**src/rtl/ps_reg_node.sv**
```systemverilog
// ps_reg_node
// -----------------------------------------------------------------------------
// Small register node on a valid/ready request/response bus. Requests are
// accepted one per cycle; each accepted request produces exactly one response,
// queued in a 2-entry FIFO and presented in acceptance order one cycle later.
//
// Register map (word addresses):
//   0      ID       read-only, returns ID_VALUE
//   1      CTRL     bit0 = counter enable (RW)
//                   bit1 = counter clear (write-1, self-clearing, reads 0)
//                   all other bits read 0
//   2      COUNT    read-only free-running counter, enabled by CTRL[0]
//   3..N-1 SCRATCH  read/write, byte-strobed
//
// Ports:
//   clk        sole clock, rising edge
//   rst        synchronous active-high reset
//   req_valid  request valid
//   req_ready  request accepted when req_valid && req_ready
//   req_write  1 = write, 0 = read
//   req_addr   register word address
//   req_wdata  write data
//   req_wstrb  per-byte write enable
//   rsp_valid  response valid
//   rsp_ready  response consumed when rsp_valid && rsp_ready
//   rsp_rdata  read data (0 for writes)
//   rsp_err    1 = write to a read-only register
//   rsp_write  echoes req_write of the originating request
//
// Handshake: a beat transfers on a rising edge where valid and ready are both
// high. A source holding valid high keeps its payload stable until the beat
// transfers. Here rsp_valid/rsp_* come straight from FIFO registers, so they
// are stable while rsp_ready is low, and req_ready depends only on rst and the
// registered FIFO occupancy (no path from rsp_ready or req_valid).
// -----------------------------------------------------------------------------
module ps_reg_node #(
    parameter int                    DATA_WIDTH = 32,
    parameter int                    ADDR_WIDTH = 4,
    parameter logic [DATA_WIDTH-1:0] ID_VALUE   = 32'h4D55_444B
) (
    input  logic                    clk,
    input  logic                    rst,

    input  logic                    req_valid,
    output logic                    req_ready,
    input  logic                    req_write,
    input  logic [ADDR_WIDTH-1:0]   req_addr,
    input  logic [DATA_WIDTH-1:0]   req_wdata,
    input  logic [DATA_WIDTH/8-1:0] req_wstrb,

    output logic                    rsp_valid,
    input  logic                    rsp_ready,
    output logic [DATA_WIDTH-1:0]   rsp_rdata,
    output logic                    rsp_err,
    output logic                    rsp_write
);

    localparam int NUM_REGS  = 1 << ADDR_WIDTH;
    localparam int NUM_BYTES = DATA_WIDTH / 8;

    localparam logic [ADDR_WIDTH-1:0] ADDR_ID    = ADDR_WIDTH'(0);
    localparam logic [ADDR_WIDTH-1:0] ADDR_CTRL  = ADDR_WIDTH'(1);
    localparam logic [ADDR_WIDTH-1:0] ADDR_COUNT = ADDR_WIDTH'(2);

    typedef struct packed {
        logic [DATA_WIDTH-1:0] rdata;
        logic                  err;
        logic                  write;
    } rsp_t;

    // -------------------------------------------------------------------------
    // State
    // -------------------------------------------------------------------------
    logic                  ctrl_en;
    logic [DATA_WIDTH-1:0] count;
    // Only addresses 3 and up have backing storage.
    logic [DATA_WIDTH-1:0] scratch [3:NUM_REGS-1];

    logic [1:0]            fifo_cnt;
    rsp_t                  ent0;     // head of the response FIFO
    rsp_t                  ent1;     // second entry, valid when fifo_cnt == 2

    // -------------------------------------------------------------------------
    // Handshake qualifiers
    // -------------------------------------------------------------------------
    logic push;
    logic pop;

    assign req_ready = !rst && (fifo_cnt < 2'd2);
    assign rsp_valid = !rst && (fifo_cnt != 2'd0);

    assign push = req_valid && req_ready;
    assign pop  = rsp_valid && rsp_ready;

    // -------------------------------------------------------------------------
    // Request decode
    // -------------------------------------------------------------------------
    logic addr_ro;
    logic wr_accept;
    logic ctrl_wr;
    logic count_clear;

    assign addr_ro     = (req_addr == ADDR_ID) || (req_addr == ADDR_COUNT);
    assign wr_accept   = push && req_write;
    // Both CTRL bits live in byte 0, so only that strobe matters.
    assign ctrl_wr     = wr_accept && (req_addr == ADDR_CTRL) && req_wstrb[0];
    assign count_clear = ctrl_wr && req_wdata[1];

    // Read mux: sampled from register state before the acceptance edge, so a
    // COUNT read returns the pre-edge value and a read right after a write
    // sees the already-committed data.
    logic [DATA_WIDTH-1:0] rd_value;

    always_comb begin
        rd_value = '0;
        if (req_addr == ADDR_ID) begin
            rd_value = ID_VALUE;
        end else if (req_addr == ADDR_CTRL) begin
            rd_value = {{(DATA_WIDTH-1){1'b0}}, ctrl_en};
        end else if (req_addr == ADDR_COUNT) begin
            rd_value = count;
        end else begin
            for (int i = 3; i < NUM_REGS; i++) begin
                if (req_addr == ADDR_WIDTH'(i)) begin
                    rd_value = scratch[i];
                end
            end
        end
    end

    rsp_t new_rsp;

    always_comb begin
        new_rsp       = '0;
        new_rsp.rdata = req_write ? '0 : rd_value;
        new_rsp.err   = req_write && addr_ro;
        new_rsp.write = req_write;
    end

    // -------------------------------------------------------------------------
    // CTRL register
    // -------------------------------------------------------------------------
    always_ff @(posedge clk) begin
        if (rst) begin
            ctrl_en <= 1'b0;
        end else if (ctrl_wr) begin
            ctrl_en <= req_wdata[0];
        end
    end

    // -------------------------------------------------------------------------
    // COUNT: clear wins over increment on the accepting edge; the enable used
    // here is the value before that edge.
    // -------------------------------------------------------------------------
    always_ff @(posedge clk) begin
        if (rst) begin
            count <= '0;
        end else if (count_clear) begin
            count <= '0;
        end else if (ctrl_en) begin
            count <= count + DATA_WIDTH'(1);
        end
    end

    // -------------------------------------------------------------------------
    // SCRATCH registers, byte-strobed. A zero strobe is a harmless no-op.
    // -------------------------------------------------------------------------
    always_ff @(posedge clk) begin
        if (rst) begin
            for (int i = 3; i < NUM_REGS; i++) begin
                scratch[i] <= '0;
            end
        end else if (wr_accept) begin
            for (int i = 3; i < NUM_REGS; i++) begin
                if (req_addr == ADDR_WIDTH'(i)) begin
                    for (int b = 0; b < NUM_BYTES; b++) begin
                        if (req_wstrb[b]) begin
                            scratch[i][b*8 +: 8] <= req_wdata[b*8 +: 8];
                        end
                    end
                end
            end
        end
    end

    // -------------------------------------------------------------------------
    // Response FIFO (2 entries, shift-style: ent0 is always the head).
    // Push+pop together can only happen with one entry held, because a full
    // FIFO drops req_ready; the new response then replaces the departing head.
    // -------------------------------------------------------------------------
    always_ff @(posedge clk) begin
        if (rst) begin
            fifo_cnt <= 2'd0;
            ent0     <= '0;
            ent1     <= '0;
        end else begin
            case ({push, pop})
                2'b10: begin
                    if (fifo_cnt == 2'd0) begin
                        ent0 <= new_rsp;
                    end else begin
                        ent1 <= new_rsp;
                    end
                    fifo_cnt <= fifo_cnt + 2'd1;
                end
                2'b01: begin
                    ent0     <= ent1;
                    fifo_cnt <= fifo_cnt - 2'd1;
                end
                2'b11: begin
                    ent0 <= new_rsp;
                end
                default: begin
                end
            endcase
        end
    end

    // Payload reads as zero whenever no response is presented (including
    // during reset).
    assign rsp_rdata = rsp_valid ? ent0.rdata : '0;
    assign rsp_err   = rsp_valid ? ent0.err   : 1'b0;
    assign rsp_write = rsp_valid ? ent0.write : 1'b0;

endmodule

```
**config.mk**
```make
export PLATFORM = asap7
export DESIGN_NAME = ps_reg_node
export DESIGN_NICKNAME = d
export VERILOG_FILES = /design/src/rtl/ps_reg_node.sv
export SDC_FILE = /design/constraint.sdc
export NUM_CORES = 1
export LEC_CHECK = 0
export BUFFER_PORTS_ARGS = -buffer_cell BUFx2_ASAP7_75t_R
export CORE_ASPECT_RATIO = 1.4
export CORE_MARGIN = 2
export CORE_UTILIZATION = 44
export CORNER = BC
export DETAILED_ROUTE_END_ITERATION = 8
export GPL_TIMING_DRIVEN = 0
export PLACE_DENSITY = 0.68
export SYNTH_ARGS = -nofsm -noshare
export SYNTH_HDL_FRONTEND = slang
export SYNTH_SLANG_ARGS = --single-unit
```
**constraint.sdc**
```tcl
# times in ps, capacitances in fF
create_clock -name clk -period 330 [get_ports clk]
set_input_delay 66 -clock clk [delete_from_list [all_inputs] [get_ports clk]]
set_output_delay 66 -clock clk [all_outputs]
set_load 2 [all_outputs]
```
**asap7_excerpts/config.mk**
```make
# Excerpt of asap7/config.mk
# The design's config.mk overrides what is set with ?=.
export DONT_USE_CELLS          = *x1p*_ASAP7* *xp*_ASAP7*
export DONT_USE_CELLS          += SDF* ICG*
export MIN_ROUTING_LAYER       ?= M2
export MIN_CLK_ROUTING_LAYER   ?= M4
export MAX_ROUTING_LAYER       ?= M7
```
**asap7_excerpts/tech.lef**
```lef
# Excerpt of asap7/lef/asap7_tech_1x_201209.lef
LAYER M2
  TYPE ROUTING ;
  DIRECTION HORIZONTAL ;
  WIDTH 0.018 ;
  PITCH 0.045 0.036 ;
END M2
LAYER M3
  TYPE ROUTING ;
  DIRECTION VERTICAL ;
  PITCH 0.036 ;
  WIDTH 0.018 ;
END M3
LAYER M4
  TYPE ROUTING ;
  DIRECTION HORIZONTAL ;
  PITCH 0.048 ;
  WIDTH 0.024 ;
END M4
LAYER M5
  TYPE ROUTING ;
  DIRECTION VERTICAL ;
  PITCH 0.048 ;
  WIDTH 0.024 ;
END M5
LAYER M6
  TYPE ROUTING ;
  DIRECTION HORIZONTAL ;
  PITCH 0.064 ;
  WIDTH 0.032 ;
END M6
LAYER M7
  TYPE ROUTING ;
  DIRECTION VERTICAL ;
  PITCH 0.064 ;
  WIDTH 0.032 ;
  TYPE ROUTING ;
  DIRECTION VERTICAL ;
END M7
# Excerpt of asap7/lef/asap7sc7p5t_28_R_1x_220121a.lef
SITE asap7sc7p5t
  CLASS CORE ;
  SIZE 0.054 BY 0.270 ;
END asap7sc7p5t
```
**asap7_excerpts/setRC.tcl**
```tcl
# Excerpt of asap7/setRC.tcl
# Resistance in kohm and capacitance in fF, per um of wire. Final timing uses extracted values instead.
set_layer_rc -layer M2 -resistance 4.62311E-02 -capacitance 1.84542E-01
set_layer_rc -layer M3 -resistance 3.63251E-02 -capacitance 1.53955E-01
set_layer_rc -layer M4 -resistance 2.03083E-02 -capacitance 1.89434E-01
set_layer_rc -layer M5 -resistance 1.93005E-02 -capacitance 1.71593E-01
set_layer_rc -layer M6 -resistance 1.18619E-02 -capacitance 1.76146E-01
set_layer_rc -layer M7 -resistance 1.25311E-02 -capacitance 1.47030E-01
set_wire_rc -signal -resistance 3.23151E-02 -capacitance 1.73323E-01
set_wire_rc -clock -resistance 5.13971E-02 -capacitance 1.44549E-01
```
**asap7_excerpts/cells.lib**
```liberty
/* Excerpt of the cell library that the flow read, with its values unchanged. Cells: for some kinds
   of gate, the type with the most instances after synthesis of the first run. It also covers part
   of the worst setup path after synthesis of the first run. Some of that path's arcs have their
   delay table, with only the index points near the path's slews and loads. Units and nominal
   conditions, the same in each file, are given once. Everything else is left out. */
/* asap7/lib/NLDM/asap7sc7p5t_AO_RVT_FF_nldm_211120.lib.gz */
library (asap7sc7p5t_AO_RVT_FF_nldm_211120) {
  delay_model : table_lookup;
  capacitive_load_unit (1,ff);
  leakage_power_unit : "1pW";
  time_unit : "1ps";
  voltage_unit : "1V";
  input_threshold_pct_fall : 50;
  input_threshold_pct_rise : 50;
  nom_temperature : 0;
  nom_voltage : 0.77;
  output_threshold_pct_fall : 50;
  output_threshold_pct_rise : 50;
  slew_lower_threshold_pct_fall : 10;
  slew_lower_threshold_pct_rise : 10;
  slew_upper_threshold_pct_fall : 90;
  slew_upper_threshold_pct_rise : 90;
  operating_conditions (PVT_0P77V_0C) {
    process : 1;
    temperature : 0;
    voltage : 0.77;
  }
  cell (AO21x1_ASAP7_75t_R) {
    area : 0.08748;
    leakage_power () {
      value : 82.0151;
    }
    pin (Y) {
      direction : output;
      function : "(A1 * A2) + (B)";
    }
    pin (A1) {
      direction : input;
      capacitance : 0.620008;
    }
    pin (A2) {
      direction : input;
      capacitance : 0.634173;
    }
    pin (B) {
      direction : input;
      capacitance : 0.634463;
    }
  }
}
/* asap7/lib/NLDM/asap7sc7p5t_INVBUF_RVT_FF_nldm_220122.lib.gz */
library (asap7sc7p5t_INVBUF_RVT_FF_nldm_211120) {
  cell (BUFx2_ASAP7_75t_R) {
    area : 0.0729;
    leakage_power () {
      value : 86.9786;
    }
    pin (Y) {
      direction : output;
      function : "A";
    }
    pin (A) {
      direction : input;
      capacitance : 0.577042;
    }
  }
  cell (INVx1_ASAP7_75t_R) {
    area : 0.04374;
    leakage_power () {
      value : 32.6162;
    }
    pin (Y) {
      direction : output;
      function : "!A";
    }
    pin (A) {
      direction : input;
      capacitance : 0.683716;
    }
  }
}
/* asap7/lib/NLDM/asap7sc7p5t_SIMPLE_RVT_FF_nldm_211120.lib.gz */
library (asap7sc7p5t_SIMPLE_RVT_FF_nldm_250407) {
  lu_table_template (delay_template_7x7) {
    variable_1 : input_net_transition;
    variable_2 : total_output_net_capacitance;
  }
  cell (AND2x4_ASAP7_75t_R) {
    area : 0.1458;
    pin (Y) {
      direction : output;
      function : "(A * B)";
      timing () {
        related_pin : "B";
        timing_sense : positive_unate;
        timing_type : combinational;
        cell_rise (delay_template_7x7) {
          index_1 ("5, 10");
          index_2 ("2.88, 5.76");
          values ( \
            "14.0492, 16.5452", \
            "15.5063, 17.9984" \
          );
        }
      }
    }
    pin (A) {
      direction : input;
      capacitance : 1.12829;
    }
    pin (B) {
      direction : input;
      capacitance : 1.0873;
    }
  }
  cell (OR3x1_ASAP7_75t_R) {
    area : 0.08748;
    cell_leakage_power : 72.8067;
    leakage_power () {
      value : 72.8067;
    }
    pin (Y) {
      direction : output;
      function : "(A) + (B) + (C)";
    }
    pin (A) {
      direction : input;
      capacitance : 0.653695;
    }
    pin (B) {
      direction : input;
      capacitance : 0.613187;
    }
    pin (C) {
      direction : input;
      capacitance : 0.646268;
    }
  }
  cell (OR3x2_ASAP7_75t_R) {
    area : 0.10206;
    pin (Y) {
      direction : output;
      function : "(A) + (B) + (C)";
      timing () {
        related_pin : "C";
        timing_sense : positive_unate;
        timing_type : combinational;
        cell_fall (delay_template_7x7) {
          index_1 ("10, 20, 40, 80");
          index_2 ("1.44, 2.88, 5.76, 11.52");
          values ( \
            "25.3237, 28.2422, 32.9567, 40.8896", \
            "27.023, 29.9376, 34.6591, 42.5824", \
            "29.9781, 32.9546, 37.7433, 45.7129", \
            "34.5943, 37.6557, 42.5685, 50.7063" \
          );
        }
      }
    }
    pin (A) {
      direction : input;
      capacitance : 0.654571;
    }
    pin (B) {
      direction : input;
      capacitance : 0.613134;
    }
    pin (C) {
      direction : input;
      capacitance : 0.643408;
    }
  }
  cell (XOR2x2_ASAP7_75t_R) {
    area : 0.16038;
    pin (Y) {
      direction : output;
      function : "(A * !B) + (!A * B)";
      timing () {
        related_pin : "B";
        timing_sense : non_unate;
        timing_type : combinational;
        cell_rise (delay_template_7x7) {
          index_1 ("10, 20");
          index_2 ("1.44, 2.88, 5.76");
          values ( \
            "25.3921, 28.0178, 32.4869", \
            "28.3523, 30.9757, 35.4471" \
          );
        }
      }
    }
    pin (A) {
      direction : input;
      capacitance : 0.995826;
    }
    pin (B) {
      direction : input;
      capacitance : 1.08174;
    }
  }
}
/* asap7/lib/NLDM/asap7sc7p5t_SEQ_RVT_FF_nldm_220123.lib */
library (asap7sc7p5t_SEQ_RVT_FF_nldm_220123) {
  lu_table_template (delay_template_7x7) {
    variable_1 : input_net_transition;
    variable_2 : total_output_net_capacitance;
  }
  cell (DFFHQNx1_ASAP7_75t_R) {
    area : 0.2916;
    leakage_power () {
      value : 150.698;
    }
    pin (QN) {
      direction : output;
      function : "IQN";
      timing () {
        related_pin : "CLK";
        timing_sense : non_unate;
        timing_type : rising_edge;
        cell_fall (delay_template_7x7) {
          index_1 ("5, 10");
          index_2 ("1.44, 2.88, 5.76, 11.52");
          values ( \
            "35.789, 41.5655, 50.4255, 65.2031", \
            "37.3171, 43.095, 51.954, 66.7169" \
          );
        }
      }
    }
    pin (CLK) {
      direction : input;
      capacitance : 0.52201;
    }
    pin (D) {
      direction : input;
      capacitance : 0.62135;
    }
    ff (IQN,IQNN) {
      clocked_on : "CLK";
      next_state : "!D";
    }
  }
}
```
== Use of the excerpt's cells after synthesis of the first run ==
{| class="wikitable"
|+ Cells by type
! cell !! number !! area of all instances (um^2)
|-
| DFFHQNx1 || 519 || 151.340
|-
| AO21x1 || 413 || 36.129
|-
| OR3x1 || 398 || 34.817
|-
| BUFx2 || 279 || 20.339
|-
| INVx1 || 260 || 11.372
|-
| XOR2x2 || 8 || 1.283
|-
| AND2x4 || 1 || 0.146
|-
| OR3x2 || 1 || 0.102
|-
| types not in the excerpt (26) || 992 || 109.146
|-
| all cells || 2871 || 364.675
|}

== Slew, load and delay along the worst setup path after synthesis of the first run ==
OpenSTA, ideal clock, no wires.

* Path kind: flip-flop to flip-flop
* Launch clock arrival: 0.0 ps

{| class="wikitable"
|+ Arcs
! cell !! pins !! edge in and out !! slew at the input (ps) !! fanout !! output load (fF) !! cell delay (ps) !! output arrival (ps)
|-
| DFFHQNx1 || CLK -> QN || rise -> fall || 0.0 || 6 || 5.01 || 46.6 || 46.6
|-
| OR5x2 || A -> Y || fall -> fall || 34.7 || 5 || 3.92 || 45.2 || 91.8
|-
| OR5x1 || D -> Y || fall -> fall || 20.8 || 5 || 3.42 || 43.6 || 135.4
|-
| OR5x1 || D -> Y || fall -> fall || 25.3 || 4 || 2.90 || 42.7 || 178.1
|-
| OR3x2 || C -> Y || fall -> fall || 22.8 || 5 || 3.96 || 32.1 || 210.3
|-
| OR5x1 || E -> Y || fall -> fall || 16.7 || 2 || 2.16 || 39.1 || 249.3
|-
| XOR2x2 || B -> Y || fall -> rise || 19.1 || 1 || 1.09 || 27.4 || 276.8
|-
| AND2x4 || B -> Y || rise -> rise || 8.1 || 1 || 0.62 || 13.0 || 289.8
|}

* Arrival time: 289.8 ps
* Required time: 315.1 ps
* Slack: 25.3 ps

==> run_results.csv, run 1 <==
group,metric,value,unit
die,core,818,µm²
die,io_pins,81,
clock_network,cts_max_level,1,
timing,drv_slew,0,
status,run_status,"completed",
detailed_routing,first_iter_violations,811,
synthesis,synth_top_cell_by_area,"DFFHQNx1",
grt,grt_pass1_vias,24600,
synthesis,yosysWarningCount,2,
synthesis,synth_top_area_frac,0.415,
min_path,holdPathStages,2,
setup_path,crit_path_max_fanout,5,
setup_path,worstReg2RegEnd,"count[31]",
timing,fin_crit_sh,0.973,
grt,overflow,0,
grt,grt_usage,0.116,
die,dieArea,1080,µm²
grt,grt_max_degree,27,
timing,max_freq,3110,MHz
timing,period_minus_slack,321,ps
synthesis,ys_top_cells_by_area,"DFFHQNx1 42%, AO21x1 9.9%, OR3x1 9.5%, OAI21x1 7.5%, OA21x2 6.4%",
run,drv_cap,0,
die,rows,125,
place,dpl.hpwl,8.59,mm
power_and_ir_drop,p_clk_frac,0.391,
clock_network,clockRootBuffer,"BUFx8",
power_and_ir_drop,intPower,3.49,mW
clock_network,clk_pin_slew,17,ps
setup_path,timing.reg2reg.setup_slack,9,ps
die,chipHeight,38.1,µm
die,initial_core_util,0.446,
synthesis,synth_cell_types,34,
detailed_routing,drc,0,
cells_and_area,drive_gt1_frac,0.297,
cells_and_area,final_util,0.476,
detailed_routing,vias_per_cell,8.57,
synthesis,ys_seq_area_frac,0.415,
detailed_routing,wl_per_cell,3.33,µm
synthesis,synth_seq_cells,519,
setup_path,r2r_start,"count[0]",
die,die_w,28.3,µm
power_and_ir_drop,seq_power_share,0.516,
setup_path,worstSetupPathType,"flip-flop to flip-flop",
clock_network,clk_latency,79,ps
power_and_ir_drop,vdd.ir_drop.worst,4.63,mV
synthesis,syn_nets,2916,
power_and_ir_drop,combPwrFrac,0.093,
grt,grt_pass1_wl,15.3,mm
timing,hold_viol,0,
synthesis,synth_cells,2871,
clock_network,cts_made_buffers,26,
setup_path,start_kind,"flip-flop",
min_path,hold_start,"req_wdata[17]",
detailed_routing,vias,27900,
detailed_routing,wirelength,10.8,mm
place,gp_congestion,0.663,
power_and_ir_drop,p_per_area,11900,nW/µm²
detailed_routing,antenna_left,0,
timing,fin_skew,10.2,ps
synthesis,postSynthAreaPerCell,0.127,µm²
power_and_ir_drop,p_switching,1.16,mW
min_path,min_path_type,"input pin to flip-flop",
power_and_ir_drop,p_sw_frac,0.249,
timing,setup_viol,0,
cells_and_area,final_cell_mix,"518 x DFFHQNx1, 413 x AO21x1, 398 x OR3x1, 365 x BUFx2, 260 x INVx1",
detailed_routing,dr.pass1.iters,5,
timing,worst_hold_slack,4.19,ps
setup_path,cp-end-kind,"flip-flop",
clock_network,cts_buffer_depth,3,
setup_path,reg2reg_depth,7,
power_and_ir_drop,p_leak,265,nW
timing,tightest_slew,93.8,ps
cells_and_area,areaGrowthSynthToFinish,6.90,%
cells_and_area,insertedDiodeCount,0,
timing,slew_headroom,0.707,
cells_and_area,mostFrequentLayoutCell,"DFFHQNx1",
setup_path,worstPathRequired,395,ps
min_path,min_to,"scratch[0][241]",
setup_path,crit_arrival,386,ps
synthesis,syn_area,365,µm²
timing,rsz0062_at_grt,"no",
clock_network,tritoncts,"built",
clock_network,cts.sinks,519,
cells_and_area,nets,3030,
place,numPortBuffers,75,
-- metal layers --
layer	up-vias	track usage	routed length, µm
M2	15300	0.238	3480
M5	8	0.0373	550
M4	300	0.0206	1140
M1	10200	-	-
M3	2077	0.260	5620
M7	-	0.00149	15
M6	4	0	14
-- cells in the mapped netlist --
library cell and number:
AND2x2 55, AND2x4 1, AND3x1 62, AND4x1 18, AO21x1 413, AO221x1 7
AO222x2 3, AO22x1 18, AOI211x1 5, AOI21x1 4, AOI221x1 2, AOI22x1 4
BUFx2 279, DFFHQNx1 519, INVx1 260, NAND2x1 53, NOR2x1 65, OA211x2 51
OA21x2 229, OA222x2 19, OA22x2 62, OA31x2 8, OA33x2 4, OAI21x1 233
OAI22x1 9, OR2x2 34, OR2x4 3, OR3x1 398, OR3x2 1, OR3x4 2
OR4x1 34, OR5x1 7, OR5x2 1, XOR2x2 8
-- cell families after synthesis --
family / after synthesis / share of synthesized area
and+or+nand+nor: 734 / 0.180
AOI/OAI and AO/OA: 1071 / 0.315
DFF: 519 / 0.415
buffers and inverters: 539 / 0.0870
xor gates and xnor gates: 8 / 0.00352
-- state kept, by name, summed over array words and instances, names as in the netlist --
signal,flops
count,32
fifo_cnt,2
ent0,34
ent1,34
ctrl_en,1
scratch,416
-- critical path: stages, from the launching register on --
cell and delay [ps]:
DFFHQNx1 51, OR5x2 49, OR5x1 41, OR5x1 45, OR3x2 35, OR5x1 41
XOR2x2 28, AND2x4 13
-- area by class of cell --
type	instances	area, µm²
Buffer	279	20.3
Tap cell	250	7.29
Fill cell	4082	428
Inverter	260	11.4
Clock buffer	40	11.0
Clock inverter	6	0.525
Timing Repair Buffer	86	6.28
Multi-Input combinational cell	1813	182
Sequential cell	519	151
-- power groups by stage --
stage / logic [mW] / registers (mW) / clock network (mW)
CTS: 0.425 / 2.40 / 1.81
finish: 0.432 / 2.40 / 1.82
detailed placement: 0.422 / 2.48 / 0
global route: 0.442 / 2.40 / 1.87
global placement: 0.420 / 2.48 / 0
floorplan: 0.310 / 2.48 / 0
-- per-stage QoR --
stage	std cells	TNS, ps	cell area, µm²	total power [mW]	worst slack, ps
after floorplan	2871	0	365	2.79	25.3
after global placement	3196	-432	377	2.90	-20.4
after detailed placement	3196	-548	377	2.90	-19.0
after CTS	3249	0	390	4.64	8.53
after global routing	3253	0	390	4.71	4.92
final	3253	0	390	4.65	8.85
-- timing repair --
| item | in CTS | in global routing |
|---|---|---|
| resized for setup | 1 | 0 |
| endpoints found under the hold margin | 11 | 10 |
| hold buffers | 6 | 4 |
| setup endpoints to repair | 1 | 0 |
| setup buffers | 1 | 0 |
-- worst max-delay path by stage --
stage	startpoint	to	slack, ps	depth (start not counted)
floorplan	ctrl_en	count[31]	25	7
global placement	req_addr[3]	ent0[8]	-20	10
detailed placement	req_addr[3]	ent0[8]	-19	10
CTS	ctrl_en	count[31]	9	7
global route	ctrl_en	count[31]	5	7
finish	count[0]	count[31]	9	7
No activity file was read; power rests on OpenSTA's default activity.
==> run 2: changes to the inputs <==
Settings changed: RECOVER_POWER from default to 100.
==> run_results.csv, run 2 (synthesis results as in run 1) <==
group,metric,value,unit
timing,worst_hold_slack,4.19,ps
setup_path,worstPathRequired,395,ps
run,drv_cap,0,
setup_path,critPathMostFrequentCell,"OR5x1",
detailed_routing,vias_per_cell,8.57,
place,numPortBuffers,75,
cells_and_area,largest_reg_flops,416,
timing,fin_skew,10.3,ps
clock_network,tritoncts,"built",
setup_path,crit_chain,"OR5x2, OR5x1, OR5x1, OR3x1, OR5x1, XOR2x2, AND2x4",
setup_path,r2r_start,"count[0]",
timing,setup_viol,0,
setup_path,cp-end-kind,"flip-flop",
place,post-place-ws,-19.0,ps
min_path,hold_start,"req_wdata[17]",
detailed_routing,wl_m3,5.62,mm
status,run_status,"completed",
grt,grt_max_degree,27,
min_path,holdPathStages,2,
setup_path,cp_slowest_cell,"DFFHQNx1",
die,io_pins,81,
power_and_ir_drop,power,4.65,mW
cells_and_area,seq_area,151,µm²
cells_and_area,fillers,4082,
grt,overflow,0,
cells_and_area,mostFrequentLayoutCell,"DFFHQNx1",
timing,max_freq,3100,MHz
setup_path,cpPeakStageDelay,52,ps
die,chipHeight,38.1,µm
place,dpl.hpwl,8.59,mm
detailed_routing,first_iter_violations,811,
grt,grt_usage,0.116,
clock_network,clk_pin_slew,17,ps
cells_and_area,instances_no_fill,3253,
clock_network,cts_made_buffers,26,
die,core,818,µm²
cells_and_area,final_cell_mix,"518 x DFFHQNx1, 413 x AO21x1, 399 x OR3x1, 366 x BUFx2, 260 x INVx1",
power_and_ir_drop,vdd.ir_drop.worst,4.63,mV
timing,fin_ws,7.49,ps
die,dieArea,1080,µm²
setup_path,cp-startpoint,"count[0]",
cells_and_area,insertedDiodeCount,0,
die,initial_core_util,0.446,
setup_path,worstSetupPathType,"flip-flop to flip-flop",
detailed_routing,wl_m4,1.14,mm
power_and_ir_drop,p_leak,265,nW
detailed_routing,highest_layer,"M7",
detailed_routing,vias,27900,
clock_network,clockRootBuffer,"BUFx8",
cells_and_area,drive_gt1_frac,0.297,
clock_network,cts.sinks,519,
setup_path,crit_arrival,388,ps
timing,hold_viol,0,
grt,grt_pass1_wl,15.3,mm
place,dpl.cell_count,3196,
clock_network,cts_buffer_depth,3,
cells_and_area,top_regs,"scratch (416), ent0 (34), ent1 (34)",
setup_path,crit_path_max_fanout,5,
die,die_w,28.3,µm
clock_network,clk_latency,79,ps
timing,drv_slew,0,
timing,fin_crit_sh,0.977,
detailed_routing,wl_m2,3.48,mm
detailed_routing,dr.pass1.iters,5,
cells_and_area,areaGrowthSynthToFinish,6.89,%
die,rows,125,
cells_and_area,top_register,"scratch",
timing,slew_headroom,0.707,
min_path,min_path_type,"input pin to flip-flop",
cells_and_area,final_util,0.476,
timing,tightest_slew,93.9,ps
timing,rsz0062_at_grt,"no",
setup_path,reg2reg_depth,7,
setup_path,worstReg2RegEnd,"count[31]",
detailed_routing,drc,0,
detailed_routing,wirelength,10.8,mm
clock_network,cts_max_level,1,
detailed_routing,wl_per_cell,3.33,µm
timing,period_minus_slack,323,ps
setup_path,start_kind,"flip-flop",
place,gp_congestion,0.663,
power_and_ir_drop,p_per_area,11900,nW/µm²
min_path,min_to,"scratch[0][241]",
detailed_routing,antenna_left,0,
cells_and_area,nets,3030,
cells_and_area,multi_input_area,182,µm²
setup_path,timing.reg2reg.setup_slack,7,ps
grt,grt_pass1_vias,24600,
-- run 2: cell types whose count changed in the layout (fill, tap and decap cells not counted) --
cell,change
BUFx2,+1
BUFx3,-1
OR3x1,+1
OR3x2,-1
-- run 2: metal layers --
metal	global-route usage	up-vias
M4	0.0206	300
M5	0.0373	8
M7	0.00149	-
M2	0.238	15300
M6	0	4
M3	0.260	2075
M1	-	10200
-- run 2: worst max-delay path: cells and delay by family, from the launching register on --
family        cells  cell delay (ps)
xor+xnor          1               28
simple gates      6              225
flops             1               52
-- run 2: worst max-delay path by stage --
stage	end	slack (ps)	cells past startpoint
2_1_floorplan	count[31]	25	7
3_3_place_gp	ent0[8]	-20	10
3_5_place_dp	ent0[8]	-19	10
4_1_cts	count[31]	9	7
5_1_grt	count[31]	3	7
6_report	count[31]	7	7
-- run 2: power by group --
group          internal [mW]  total, mW  switching, mW  leakage, nW
sequential              2.39       2.40         0.0104         85.7
clock                  0.958       1.82          0.858         11.4
combinational          0.144      0.432          0.288          168
total                   3.49       4.65           1.16          265
-- run 2: stage by stage --
stage	area, µm²	setup TNS, ps
after CTS	390	0
after global routing	390	0
after detailed placement	377	-548
after floorplan	365	0
final	390	0
after global placement	377	-432
-- run 2: what timing repair did --
| action | in CTS | in global routing |
|---|---|---|
| hold endpoints to repair | 11 | 10 |
| endpoints found under the setup margin | 1 | 0 |
| gates resized for setup | 1 | 0 |
| hold buffers | 6 | 4 |
| setup buffers | 1 | 0 |
-- run 2: final cells by class --
type                    instances  area share
plain buffers                 279      0.0522
clock inverters                 6     0.00135
flip-flops and latches        519       0.388
inverters                     260      0.0292
multi-input cells            1813       0.466
well taps                     250      0.0187
repair buffers                 86      0.0161
clock buffers                  40      0.0283
